## config.mk

```make
export PLATFORM = asap7
export DESIGN_NAME = reg_pipe
export DESIGN_NICKNAME = d
export VERILOG_FILES = /design/src/rtl/reg_pipe_pkg.sv /design/src/rtl/reg_pipe_stage.sv /design/src/rtl/reg_pipe.sv
export SDC_FILE = /design/constraint.sdc
export NUM_CORES = 1
export LEC_CHECK = 0
export BUFFER_PORTS_ARGS = -buffer_cell BUFx4_ASAP7_75t_R
export CAP_MARGIN = 10
export CELL_PAD_IN_SITES_DETAIL_PLACEMENT = 1
export CELL_PAD_IN_SITES_GLOBAL_PLACEMENT = 1
export CORE_MARGIN = 1
export CORE_UTILIZATION = 36
export CORNER = TC
export CTS_BUF_LIST = BUFx4_ASAP7_75t_R
export CTS_CLUSTER_SIZE = 30
export DETAILED_ROUTE_END_ITERATION = 8
export PLACE_DENSITY = 0.68
export SYNTH_ARGS = -nofsm -noshare
export SYNTH_HDL_FRONTEND = slang
export SYNTH_SLANG_ARGS = --single-unit
```

## constraint.sdc

```tcl
# times in ps, capacitances in fF
create_clock -name clk -period 400 [get_ports clk]
set_input_delay 20 -clock clk [delete_from_list [all_inputs] [get_ports clk]]
set_output_delay 20 -clock clk [all_outputs]
set_load 2 [all_outputs]
```

## src/rtl/reg_pipe_pkg.sv

```systemverilog
// rtl/reg_pipe_pkg.sv - shared constants and helpers for the elastic register pipeline
package reg_pipe_pkg;

    localparam int REG_PIPE_MAX_DEPTH = 16;

    // Bits needed to count 0..depth inclusive.
    function automatic int clog2_plus1(input int depth);
        int n;
        n = 0;
        for (int v = depth; v > 0; v = v >> 1) begin
            n = n + 1;
        end
        return n;
    endfunction

endpackage

```

## src/rtl/reg_pipe_stage.sv

```systemverilog
// rtl/reg_pipe_stage.sv - one pipeline register with valid bit, load enable and flush
module reg_pipe_stage #(
    parameter int W = 8
) (
    input  logic         clk,
    input  logic         rst,
    input  logic         flush,
    input  logic         load,
    input  logic         up_valid,
    input  logic [W-1:0] up_data,
    output logic         valid,
    output logic [W-1:0] data
);

    always_ff @(posedge clk or negedge rst) begin
        if (!rst) begin
            valid <= 1'b0;
            data  <= '0;
        end else begin
            if (flush) begin
                valid <= 1'b0;
            end else if (load) begin
                valid <= up_valid;
            end
            // Data only moves with a real word so bubbles cause no toggling.
            if (load && up_valid) begin
                data <= up_data;
            end
        end
    end

endmodule

```

## src/rtl/reg_pipe.sv

```systemverilog
// rtl/reg_pipe.sv - elastic DEPTH-stage register pipeline; optional parity via REG_PIPE_PARITY_EN
module reg_pipe
    import reg_pipe_pkg::*;
#(
    parameter int WIDTH = 8,
    parameter int DEPTH = 4,
    localparam int CNT_W = clog2_plus1(DEPTH)
) (
    input  logic             clk,
    input  logic             rst,
    input  logic             flush,
    input  logic             in_valid,
    input  logic [WIDTH-1:0] in_data,
    output logic             in_ready,
    output logic             out_valid,
    output logic [WIDTH-1:0] out_data,
    input  logic             out_ready,
    output logic [CNT_W-1:0] occupancy,
    output logic             out_perr
);

`ifdef REG_PIPE_PARITY_EN
    localparam int SW = WIDTH + 1;
`else
    localparam int SW = WIDTH;
`endif

    logic [DEPTH-1:0] vld;
    logic [SW-1:0]    word [DEPTH];
    logic [DEPTH:0]   rdy;
    logic [SW-1:0]    in_word;
    logic             in_xfer;
    logic             out_xfer;

`ifdef REG_PIPE_PARITY_EN
    // Parity rides in the top bit of each stage word.
    assign in_word  = {^in_data, in_data};
    assign out_perr = vld[DEPTH-1] & ((^word[DEPTH-1][WIDTH-1:0]) != word[DEPTH-1][WIDTH]);
`else
    assign in_word  = in_data;
    assign out_perr = 1'b0;
`endif

    // A stage can load if it is empty or its downstream neighbour can load.
    always_comb begin
        rdy        = '0;
        rdy[DEPTH] = out_ready;
        for (int k = DEPTH - 1; k >= 0; k--) begin
            rdy[k] = !vld[k] | rdy[k+1];
        end
    end

    genvar k;
    generate
        for (k = 0; k < DEPTH; k++) begin : g_stage
            if (k == 0) begin : g_first
                reg_pipe_stage #(.W(SW)) u_stage (
                    .clk      (clk),
                    .rst      (rst),
                    .flush    (flush),
                    .load     (rdy[0]),
                    .up_valid (in_valid),
                    .up_data  (in_word),
                    .valid    (vld[0]),
                    .data     (word[0])
                );
            end else begin : g_next
                reg_pipe_stage #(.W(SW)) u_stage (
                    .clk      (clk),
                    .rst      (rst),
                    .flush    (flush),
                    .load     (rdy[k]),
                    .up_valid (vld[k-1]),
                    .up_data  (word[k-1]),
                    .valid    (vld[k]),
                    .data     (word[k])
                );
            end
        end
    endgenerate

    assign in_ready  = rdy[0];
    assign out_valid = vld[DEPTH-1];
    assign out_data  = word[DEPTH-1][WIDTH-1:0];
    assign in_xfer   = in_valid & rdy[0];
    assign out_xfer  = vld[DEPTH-1] & out_ready;

    always_ff @(posedge clk or negedge rst) begin
        if (!rst) begin
            occupancy <= '0;
        end else if (flush) begin
            occupancy <= '0;
        end else if (in_xfer && !out_xfer) begin
            occupancy <= occupancy + CNT_W'(1);
        end else if (!in_xfer && out_xfer) begin
            occupancy <= occupancy - CNT_W'(1);
        end
    end

endmodule
```

After elaboration in Yosys (flattened, before gate mapping):

Index checks and enable logic that the tools add are counted.

* bits in latches: 0
* bits in writable memories: 0
* bits in read-only memories: 0
* logic and storage cells: 45
* memories kept: 0
* input bits: 13
* bits in registers: 39
* output and inout port bits: 14

* $lt $le $gt $ge: 0
* multipliers: 0
* divide/modulo/power cells: 0
* $add $sub $neg: 2
* bitwise logic cells: 6
* equal/unequal tests: 0
* shifts and indexed selects: 0
* multiplexer cells: 11
* reduce and logical (&&, ||, !) cells: 17

Operators with widths (count)
* $mux W3: 3
* $mux W1: 8
* $reduce_bool A2 Y1: 4
* $logic_and A1 B1 Y1: 6
* $logic_not A1 Y1: 6
* $or A1 B1 Y1: 4
* $add A3 B1 Y3 const B: 1
* $reduce_bool A3 Y1: 1
* $sub A3 B1 Y3 const B: 1
* $and A1 B1 Y1: 2

Logic depth before layout (Yosys ltp):

Gate-level depths: netlist of run 1.

* depth in word-level cells: 11
* gate-level depth with buffers: 6
* gate-level depth less buffers: 4

Hierarchy:

Synthesis of run 1 repeated with hierarchy kept, for this count alone.

* cells, all modules: 201
* area total of the unflattened synthesis: 29.495 µm²

Modules (own cells, without submodules)
* reg_pipe_stage: sequential area each 3.412 µm², area each 6.386 µm², cells an instance 41, instances 4
* reg_pipe: sequential area each 1.137 µm², area each 3.951 µm², cells an instance 37, instances 1

Worst setup path after synthesis of run 1:

Ideal clock, no wire load.

* kind: reg-to-reg
* start: reg g_stage[2].g_next.u_stage.valid
* end: reg occupancy[2]
* library setup time: 18.5 ps
* arrival: 234.9 ps
* required time: 381.5 ps
* slack: 146.6 ps
* stages on the path, launching flop included: 6
* path buffers: 1
* period minus slack after synthesis: 253.4 ps
* cell sequence: DFFASRHQNx1 > OR5x1 > BUFx6f > NAND2x1 > AND5x1 > OR4x2

* word-level cells in the longest chain between the ends: 8
* elaborated cells on any way between the ends: 11
* those cells by class: mux: 2; bitwise: 4; reduce/logical: 5

Ends and longest elaborated chain
* start, declared: RTL line reg_pipe_stage.sv:11 `output logic valid,`
* start signal, assigned: RTL line reg_pipe_stage.sv:23 `valid <= up_valid;`
* $logic_not A1 Y1 (*): RTL line reg_pipe.sv:49 `rdy[k] = !vld[k] | rdy[k+1];`
* $or A1 B1 Y1 (*) (3 in series): RTL line reg_pipe.sv:49
* net in_ready: RTL line reg_pipe.sv:14 `output logic in_ready,`
* $and A1 B1 Y1 (*): RTL line reg_pipe.sv:85 `assign in_xfer = in_valid & rdy[0];`
* $logic_and A1 B1 Y1 or $logic_not A1 Y1 (tied branches): RTL line reg_pipe.sv:93, reg_pipe.sv:95
* $mux W3 or $logic_and A1 B1 Y1 (tied branches): RTL line reg_pipe.sv:93, reg_pipe.sv:95
* $mux W3 or $reduce_bool A3 Y1 (tied branches)
* end signal, assigned: RTL line reg_pipe.sv:94 `occupancy <= occupancy + CNT_W'(1);`
* end signal, assigned: RTL line reg_pipe.sv:96 `occupancy <= occupancy - CNT_W'(1);`
* end, declared: RTL line reg_pipe.sv:18 `output logic [CNT_W-1:0] occupancy,`

Mark *: on every way through the listed nets, which the timed path passes. The rest lies on a longest branch.
A chain may end at the register's enable or synchronous reset.

Worst setup path in the final report of run 1:

* start: reg g_stage[3].g_next.u_stage.valid
* end: reg g_stage[1].g_next.u_stage.data[7]

* word-level cells in the longest chain between the ends: 5

Ends and longest elaborated chain
* start, declared: RTL line reg_pipe_stage.sv:11
* start signal, assigned: RTL line reg_pipe_stage.sv:23
* $logic_not A1 Y1: RTL line reg_pipe.sv:49
* $or A1 B1 Y1 (3 in series): RTL line reg_pipe.sv:49
* $logic_and A1 B1 Y1: RTL line reg_pipe_stage.sv:26 `if (load && up_valid) begin`
* end signal, assigned: RTL line reg_pipe_stage.sv:27 `data <= up_data;`
* end, declared: RTL line reg_pipe_stage.sv:12 `output logic [W-1:0] data`

No other way between the ends.

==> results of run 1 <==
## cell type report
class / instances / area, um^2
Fill cell: 450 / 37.50
Sequential cell: 39 / 14.78
Multi-Input combinational cell: 94 / 9.637
Timing Repair Buffer: 38 / 3.499
Tap cell: 62 / 1.808
Tie cell: 40 / 1.750
Inverter: 19 / 0.8311
Clock buffer: 5 / 0.5103
Clock inverter: 3 / 0.1895
## worst max path at each step
stage	startpoint	endpoint	slack, ps
2_1_floorplan	g_stage[2].g_next.u_stage.valid	occupancy[2]	147
3_3_place_gp	g_stage[3].g_next.u_stage.valid	g_stage[1].g_next.u_stage.data[7]	124
3_5_place_dp	g_stage[3].g_next.u_stage.valid	g_stage[1].g_next.u_stage.data[7]	118
4_1_cts	g_stage[3].g_next.u_stage.valid	g_stage[1].g_next.u_stage.data[7]	114
5_1_grt	g_stage[3].g_next.u_stage.valid	g_stage[1].g_next.u_stage.data[7]	105
6_report	g_stage[3].g_next.u_stage.valid	g_stage[1].g_next.u_stage.data[7]	116
## state kept, by name (all words and copies together) (netlist names)
signal / flops
occupancy: 3
g_stage.g_next.u_stage.valid: 3
g_stage.g_first.u_stage.valid: 1
g_stage.g_first.u_stage.data: 8
g_stage.g_next.u_stage.data: 24
## per-layer routing
| metal | vias up | wire, um | global-route usage [%] |
|---|---|---|---|
| M3 | 48 | 197 | 10.10 |
| M2 | 921 | 165 | 10.55 |
| M5 | 0 | 13 | 1.912 |
| M6 | 0 | 0 | 0 |
| M7 | - | 0 | 0 |
| M1 | 656 | - | - |
| M4 | 14 | 24 | 2.168 |
## worst register-to-register path: stages, from the launching register on
cell,delay (ps)
DFFASRHQNx1,70
OR2x2,44
OR3x1,60
NAND2x1,59
OA21x2,36
## cell families (layout without fill, tap and decap cells)
family	after synthesis	in the layout	share of synthesized area, %
flip-flops	39	39	57.00
AND/OR/NAND/NOR	52	52	18.94
other	2	40	0.3373
AO/OA/AOI/OAI	42	42	18.21
buffers and inverters	26	65	5.509
## placed cells by master, fill, tap and decap left out
cell / netlist / routed
AND2x4: 1 / 1
DFFASRHQNx1: 39 / 39
BUFx2: 5 / 13
AOI21x1: 28 / 28
OA21x2: 2 / 2
AND3x1: 24 / 24
OR4x2: 1 / 1
NAND2x1: 5 / 5
TIEHIx1: 1 / 39
INVx2: 0 / 2
BUFx4: 0 / 30
INVx1: 19 / 19
OR4x1: 1 / 1
AND4x1: 2 / 2
TIELOx1: 1 / 1
INVx3: 0 / 1
AOI211x1: 2 / 2
OAI21x1: 1 / 1
AND5x1: 2 / 2
NOR3x1: 2 / 2
AO21x1: 9 / 9
OR2x2: 3 / 3
OR5x1: 1 / 1
OR3x1: 3 / 3
NOR2x1: 7 / 7
## where the power goes
group          internal, mW  total [mW]  switching, mW  leakage (nW)
Sequential            0.120       0.134         0.0136          7.07
Combinational        0.0273      0.0531         0.0257          13.6
Clock                0.0249      0.0621         0.0372         0.776
## per-stage QoR
step | setup WS, ps | cells | hold slack (ps) | util (%)
global placement | 123.8 | 279 | 41.85 | 44.48
detailed placement | 117.6 | 279 | 42.31 | 44.48
CTS | 114.2 | 300 | 2.246 | 46.82
floorplan | 146.6 | 199 | -1.163 | -
finish | 116.5 | 300 | 3.638 | 46.82
global route | 104.7 | 300 | 0.7075 | 46.82
## what timing repair did
action	in CTS	in global routing
setup endpoints to repair	0	0
hold buffers	13	0
resized for setup	0	0
endpoints found under the hold margin	51	0
==> results.md, run 1 <==
- Overall Global Routing Usage: 5.038%
- Period utilisation layout: 70.88%
- RSZ-0062 raised after global routing: no
- Hold Fails Final Rpt: 0
- Layout area overhead: 27.26%
- Ranking of synthesized cells by area: DFFASRHQNx1 (57%), AOI21x1 (13%), AND3x1 (8.1%)
- Hold Path End: g_stage[0].g_first.u_stage.data[7]
- Core area: just over 70 um^2
- Setup violators final: 0
- Crit. End Element: register
- H-tree levels: 2
- Main synth FF type: DFFASRHQNx1
- Number of diodes: 0
- Leak: 21.44 nW
- Post-DP HPWL: 304.4 um
- CTS tree: built
- WP buf/inv: 0
- Most frequent cells after synthesis: DFFASRHQNx1 (39), AOI21x1 (28), AND3x1 (24), INVx1 (19), AO21x1 (9)
- F_max: 3.527 GHz
- Via count: between 1500 and 2000
- Clock-pin slew on the worst setup and hold paths: ~22 ps
- Startpoint class of the critical path: register
- Die W: ~10 um
- Share of the synthesized area in the top cell type: approximately 57%
- Drt pass-1 iters: 2
- Top-count cell post-synth: DFFASRHQNx1
- Drt wl/cell: around 1.3 um
- Total Nets Final: 250
- Vias in the first global route: ~1600
- Arr. time, crit path: approximately 320 ps
- Total power: 0.2488 mW
- Min-delay worst type: in2reg
- IO Port Bufs: 25
- Syn Area/Cell: 0.1611 um^2
- RR Endpoint: g_stage[1].g_next.u_stage.data[7]
- Largest net degree at the start of global routing: 40
- R2R setup slack: 116 ps
- Mapped cell area: ~26 um^2
- CP max stage delay: a little under 70 ps
- Routability Congestion: ~0.52
- Number of clock sinks: 39
- Data required, critical path: 439 ps
- Fin area: between 30 and 40 um^2
- First-pass GRT wire length: 710 um
- Total wire length: around 400 um
- Post-route DRC: 0
- Min Tclk post-route: between 200 and 300 ps
- PwrDens: around 7500 nW/um^2
- Synth Register Bits: 39
- Final setup TNS: 0 ps
- DP Area: about 31 um^2
- R2R depth: 4
- Max IR drop VDD: approximately 2 mV
- CP delay by family, top: simple AND/OR/NAND/NOR gates
- Via/cell ratio: approximately 5.5
- CTS buffer count: 5
- Ys async rst share: 100.0%
- DR iter-0 viols: 27
- Yosys synthesis warning count: 1
- Slew margin rel.: just under 50%
- Cell variety after synth: 24
- Root buffer cell: BUFx4
- Total congestion overflow: 0
- Chip Height: roughly 10 um
- Crit path cell chain: OR2x2 > OR3x1 > NAND2x1 > OA21x2
- Post-CTS Setup Repair Bufs: 0
- Least-Margin Pin Slew: approximately 170 ps
- Hold path depth: 3
- Die footprint: 110.0 um^2
- Critical path depth: 4
- Starting Density: roughly 37%
- Clock Tree Buf Depth: 2
- Cells after Synth: around 160
- DRT antenna net count: 0
- Row cnt: 31
- Leading area contributor after synthesis: DFFASRHQNx1
- Max_cap viols: 0
- Clock latency on the worst-skew pair: roughly 55 ps
- Clk_skew: roughly 3.2 ps
- CP Class: reg2reg
- Top-Level Pins: 27
- Hold path startpoint: in_data[7]
- Status: completed
- Share of cells above drive strength 1: between 20% and 30%
- Fin. max-slew vios: 0
- Reg2Reg Launch Point: g_stage[3].g_next.u_stage.valid
- Worst path slowest cell: DFFASRHQNx1
- Sequential area share after synthesis: a little under three fifths
- Crit-path max FO: 11
Note: power is estimated with default switching activity, not from simulation.
==> run 2: changes to the inputs <==
PLACE_DENSITY = 0.7   (was 0.68)
clock period = 230 ps   (was 400 ps; I/O delays follow)
==> run 2 against run 1 <==
  * Critical path type unchanged
  * Via count up 6.2%
  * Largest cell class unchanged
  * The flow now finishes with violations (negative setup slack)
  * Setup slack got worse by 130 ps
  * Die area did not move
  * Sequential cell count unchanged
  * Non-clock buffer count up 25
  * Cell area up 10%
  * Total power grew 81%
  * Highest routed layer unchanged
  * Clock power is 80% higher
==> results.md, run 2 (synthesis results as in run 1) <==
- Row cnt: 31 (unchanged)
- Regs by FF count: g_stage.g_next.u_stage.data x24, g_stage.g_first.u_stage.data x8 (unchanged)
- F_max: 4.117 GHz (was 3.527 GHz)
- Crit-path max FO: 7 (was 11)
- Total wire length: 447 um (was 401 um)
- Number of clock sinks: 39 (unchanged)
- Least-Margin Pin Slew: 171.3 ps (was 166.3 ps)
- Violated checks: negative setup slack
- Die footprint: 110.0 um^2 (unchanged)
- Chip Height: 10.49 um (unchanged)
- CP max stage delay: 68 ps (was 70 ps)
- Leak: 26.57 nW (was 21.44 nW)
- IO Port Bufs: 25 (unchanged)
- Fin. max-slew vios: 0 (unchanged)
- Total congestion overflow: 0 (unchanged)
- First-pass GRT wire length: 760 um (was 710 um)
- Overall Global Routing Usage: 5.400% (was 5.038%)
- Arr. time, crit path: 282 ps (was 323 ps)
- Data required, critical path: 269 ps (was 439 ps)
- Share of cells above drive strength 1: 33.33% (was 22.27%)
- Post-DP HPWL: 320 um (was 304.4 um)
- Routability Congestion: 0.5113 (was 0.5227)
- DR iter-0 viols: 19 (was 27)
- Most frequent cells in the layout: DFFASRHQNx1 (39), TIEHIx1 (39), BUFx4 (31) (was DFFASRHQNx1 (39), TIEHIx1 (39), BUFx4 (30))
- RSZ-0062 raised after global routing: yes (was no)
- Crit. End Element: register (unchanged)
- Largest register FFs: 24 (unchanged)
- Die W: 10.49 um (unchanged)
- Max_cap viols: 0 (unchanged)
- Period utilisation layout: 105.6% (was 70.88%)
- Post-route DRC: 0 (unchanged)
- Vias in the first global route: 1698 (was 1633)
- Hold Fails Final Rpt: 0 (unchanged)
- Worst path slowest cell: DFFASRHQNx1 (unchanged)
- Drt wl/cell: 1.371 um (was 1.337 um)
- Slew margin rel.: 46.47% (was 48.03%)
- CTS buffer count: 5 (unchanged)
- Area of the multi-input gates: 10.38 um^2 (was 9.637 um^2)
- Via/cell ratio: 5.340 (was 5.463)
- Layout area overhead: 40.19% (was 27.26%)
- Root buffer cell: BUFx4 (unchanged)
- Fin area: 36.36 um^2 (was 33.01 um^2)
- Crit path cell chain: OR5x1 > BUFx6f > AND2x4 > BUFx12f > NOR2x2 > AO21x1 (was OR2x2 > OR3x1 > NAND2x1 > OA21x2)
- H-tree levels: 2 (unchanged)
- Min Tclk post-route: 242.9 ps (was 283.5 ps)
- PwrDens: 12360 nW/um^2 (was 7539 nW/um^2)
- Biggest register: g_stage.g_next.u_stage.data (unchanged)
- Clk_skew: 3.085 ps (was 3.170 ps)
- Min-delay worst type: in2reg (unchanged)
- CTS tree: built (unchanged)
- CP Class: reg2reg (unchanged)
- Startpoint class of the critical path: register (unchanged)
- Fin worst setup slack: -12.89 ps (was 116.5 ps)
- Clock-pin slew on the worst setup and hold paths: 23 ps (was 22 ps)
- Starting Density: 36.79% (unchanged)
- Fill count: 459 (was 450)
- DP Area: 32.88 um^2 (was 31.36 um^2)
- Setup violators final: 11 (was 0)
- Clock latency on the worst-skew pair: 56 ps (was 55 ps)
- Number of diodes: 0 (unchanged)
- Core area: 70.51 um^2 (unchanged)
- Max IR drop VDD: 3.031 mV (was 1.960 mV)
- DRT antenna net count: 0 (unchanged)
- Drt pass-1 iters: 2 (unchanged)
- Total Nets Final: 276 (was 250)
- Largest net degree at the start of global routing: 40 (unchanged)
- Top-Level Pins: 27 (unchanged)
- Register area: 14.78 um^2 (unchanged)
- Status: complete, but fails checks (was completed)
- Clock Tree Buf Depth: 2 (unchanged)
- Layout Utilization: 51.57% (was 46.82%)
- Via count: 1741 (was 1639)
-- run 2: cell types whose count changed in the layout (fill, tap and decap cells not counted), sizes merged --
cell | before | now
BUF | 43 | 69
INV | 22 | 21
OR3 | 3 | 4
-- run 2: final timing paths --
check,startpoint,endpoint,slack [ps],cells after the start
min,in_valid,g_stage[0].g_first.u_stage.valid,2,4
min reg2reg,g_stage[1].g_next.u_stage.data[4],g_stage[1].g_next.u_stage.data[4],56,1
max reg2reg,g_stage[3].g_next.u_stage.valid,g_stage[0].g_first.u_stage.data[6],-13,6
max in group asynchronous,rst,g_stage[0].g_first.u_stage.data[6],173,3
min in group asynchronous,rst,g_stage[3].g_next.u_stage.data[7],18,3
max,g_stage[3].g_next.u_stage.valid,g_stage[0].g_first.u_stage.data[6],-13,6
-- run 2: through the flow --
stage | setup slack, ps | setup TNS [ps] | instances | power (mW) | hold WS, ps
3_3_place_gp | -8.376 | -64.94 | 293 | 0.3316 | 34.03
3_5_place_dp | -10.83 | -112.1 | 293 | 0.3333 | 33.96
2_1_floorplan | -14.21 | -48.91 | 199 | 0.2927 | -9.663
6_report | -12.89 | -113.9 | 326 | 0.4495 | 2.037
4_1_cts | -11.19 | -91.19 | 325 | 0.4501 | 0.8587
5_1_grt | -17.12 | -160.9 | 326 | 0.4668 | 2.687
-- run 2: what timing repair did --
action,CTS,global route
hold buffers,20,0
pin swaps,5,4
cloned,1,1
setup buffers,3,0
setup endpoints to repair,19,16
hold endpoints to repair,52,0
gates resized for setup,7,7
-- run 2: worst max-delay path: cells and delay by family (launching register included) --
kind / cells / cell delay, ps
compound gates: 1 / 16
buf+inv: 2 / 46
flops: 1 / 68
simple gates: 3 / 92
-- run 2: area by class of cell --
cell class              count  area share [%]
tie cells                  40           4.812
multi-input cells          95           28.55
well taps                  62           4.972
inverters                  19           2.285
clock inverters             2          0.3208
flip-flops and latches     39           40.66
clock buffers               6           1.684
repair buffers             63           16.72
-- run 2: metal layers --
metal  vias up  routed length [um]  share of wire (%)  GRT usage [%]
M1         710                   -                  -              -
M2         967                 177                 40          11.31
M3          50                 225                 50          10.67
M4          14                  27                6.0          2.278
M5           0                  17                3.8          2.294
M6           0                   0                  0              0
M7           -                   0                  0              0
-- run 2: power breakdown --
group          switching (mW)  total [mW]  internal (mW)  leakage [nW]
Clock                  0.0631       0.112         0.0492         0.819
Sequential             0.0246       0.233          0.209          7.07
Combinational          0.0484       0.104         0.0553          18.7
==> run 3: changes to the inputs <==
CORE_UTILIZATION = 40   (was 36)
PLACE_DENSITY = 0.76   (was 0.7)
RECOVER_POWER = 25   (was default)
==> run 3 against run 2 <==
  * The run still ends with negative setup slack unresolved
  * Setup slack got worse by 5.4 ps
  * Register-to-register slack is essentially flat
  * First-iteration DRC count decreased by 11%
  * Via count increased by 1.1%
  * Combinational power about the same
  * Core utilization rose by 6.7 points
  * Fmax down 2.2%
  * Die area down 8.1%
==> results.md, run 3 (synthesis results as in run 1) <==
- Violated checks: negative setup slack (unchanged)
- Hold WS: 4.872 ps (was 2.037 ps)
- Post-route DRC: 0 (unchanged)
- CTS tree: built (unchanged)
- Number of diodes: 0 (unchanged)
- Die footprint: 101.0 um^2 (was 110.0 um^2)
- Via/cell ratio: 5.415 (was 5.340)
- Dpl cells: 291 (was 293)
- PwrDens: 12450 nW/um^2 (was 12360 nW/um^2)
- Starting Density: 41.45% (was 36.79%)
- M4 wire len: 42 um (was 27 um)
- DR iter-0 viols: 17 (was 19)
- Total wire length: 450 um (was 447 um)
- Layout area overhead: 40.53% (was 40.19%)
- Crit. End Element: output pin (was register)
- CTS buffer count: 5 (unchanged)
- Most frequent cells in the layout: DFFASRHQNx1 (39), TIEHIx1 (39), BUFx4 (31) (unchanged)
- Largest net degree at the start of global routing: 40 (unchanged)
- Max IR drop VDD: 3.435 mV (was 3.031 mV)
- Startpoint class of the critical path: register (unchanged)
- Largest register FFs: 24 (unchanged)
- Drt wl/cell: 1.385 um (was 1.371 um)
- Slew margin rel.: 49.19% (was 46.47%)
- Hold path depth: 4 (unchanged)
- Number of clock sinks: 39 (unchanged)
- Setup violators final: 11 (unchanged)
- F_max: 4.028 GHz (was 4.117 GHz)
- Fin worst setup slack: -18.24 ps (was -12.89 ps)
- Chip Height: 10.05 um (was 10.49 um)
- Final Non-Filler Cells: 325 (was 326)
- Core area: 62.58 um^2 (was 70.51 um^2)
- Die W: 10.05 um (was 10.49 um)
- Period utilisation layout: 107.9% (was 105.6%)
- M3 wire length: 235 um (was 225 um)
- Top-Level Pins: 27 (unchanged)
- R2R depth: 4 (was 6)
- Via count: 1760 (was 1741)
- Root buffer cell: BUFx4 (unchanged)
- H-tree levels: 2 (unchanged)
- Total Nets Final: 279 (was 276)
- Overall Global Routing Usage: 5.908% (was 5.400%)
- Min Tclk post-route: 248.2 ps (was 242.9 ps)
- Total congestion overflow: 0 (unchanged)
- Share of cells above drive strength 1: 34.83% (was 33.33%)
- DRT M2 WL: 160 um (was 177 um)
- Hold Fails Final Rpt: 0 (unchanged)
- Post-DP HPWL: 332.5 um (was 320 um)
- Data required, critical path: 219 ps (was 269 ps)
- Total power: 0.4540 mW (was 0.4495 mW)
- Leak: 27.18 nW (was 26.57 nW)
- Row cnt: 29 (was 31)
- Vias in the first global route: 1784 (was 1698)
- Clock Tree Buf Depth: 2 (unchanged)
- Clk_skew: 3.785 ps (was 3.085 ps)
- Fin. max-slew vios: 0 (unchanged)
- Biggest register: g_stage.g_next.u_stage.data (unchanged)
- Regs by FF count: g_stage.g_next.u_stage.data x24, g_stage.g_first.u_stage.data x8 (unchanged)
- Min-delay worst type: in2reg (unchanged)
- Drt pass-1 iters: 2 (unchanged)
- CP Class: reg2out (was reg2reg)
- IO Port Bufs: 25 (unchanged)
- RSZ-0062 raised after global routing: yes (unchanged)
- Crit-path max FO: 4 (was 7)
- Clock latency on the worst-skew pair: 56 ps (about the same)
- Arr. time, crit path: 237 ps (was 282 ps)
- DRT antenna net count: 0 (unchanged)
- Max_cap viols: 0 (unchanged)
- Routability Congestion: 0.5041 (was 0.5113)
- Status: complete, but fails checks (unchanged)
- First-pass GRT wire length: 772 um (was 760 um)
- Clock-pin slew on the worst setup and hold paths: 22 ps (was 23 ps)
- Least-Margin Pin Slew: 162.6 ps (was 171.3 ps)
## run 3: layout make-up
cell class,count,area [um^2]
Fill cell,444,26.13
Timing Repair Buffer,67,6.401
Sequential cell,39,14.78
Inverter,19,0.8311
Clock buffer,6,0.6124
Multi-Input combinational cell,94,10.24
Tap cell,58,1.691
Clock inverter,2,0.1458
Tie cell,40,1.750
## run 3: what timing repair did
| item | 4_1_cts | 5_1_grt |
|---|---|---|
| setup buffers | 4 | 1 |
| resized for setup | 4 | 7 |
| setup endpoints to repair | 10 | 20 |
| gates cloned | 0 | 1 |
| hold buffers | 20 | 0 |
| pin swaps | 5 | 2 |
| hold endpoints to repair | 52 | 0 |
## run 3: critical path, cell delays in order (launching register included)
cell,delay [ps]
DFFASRHQNx1,63
OR5x1,69
BUFx3,31
BUFx6f,18
## run 3: per-stage QoR
step	util (%)	worst slack (ps)	setup TNS, ps	instance area [um^2]
after CTS	57.36	-16.00	-33.06	35.90
after global placement	52.82	-6.643	-6.643	33.05
after floorplan	-	-14.21	-48.91	27.77
after detailed placement	52.82	-10.63	-14.65	33.05
final	58.25	-18.24	-65.46	36.45
after global routing	58.25	-24.91	-135.6	36.45
## run 3: power breakdown
part	internal, mW	switching (mW)	leakage (nW)	total (mW)
registers	0.209	0.0244	7.07	0.233
logic	0.0562	0.0489	19.2	0.105
clock network	0.0506	0.0650	0.870	0.116
## run 3: layer usage
metal | up-vias | share of wire, % | track usage [%]
M7 | - | 0 | 0
M6 | 0 | 0 | 0
M5 | 0 | 2.4 | 1.404
M4 | 14 | 9.3 | 2.776
M3 | 67 | 52 | 12.57
M2 | 965 | 36 | 11.97
M1 | 714 | - | -
## run 3: path summary, 6_finish.rpt
check	startpoint	to	slack [ps]
setup / recovery	g_stage[3].g_next.u_stage.valid	in_ready	-18
hold / removal	in_valid	g_stage[0].g_first.u_stage.valid	5
setup reg to reg	g_stage[3].g_next.u_stage.valid	occupancy[2]	-13
hold reg to reg	g_stage[1].g_next.u_stage.data[2]	g_stage[1].g_next.u_stage.data[2]	56
max in group asynchronous	rst	g_stage[2].g_next.u_stage.data[7]	176
min in group asynchronous	rst	g_stage[3].g_next.u_stage.data[4]	21
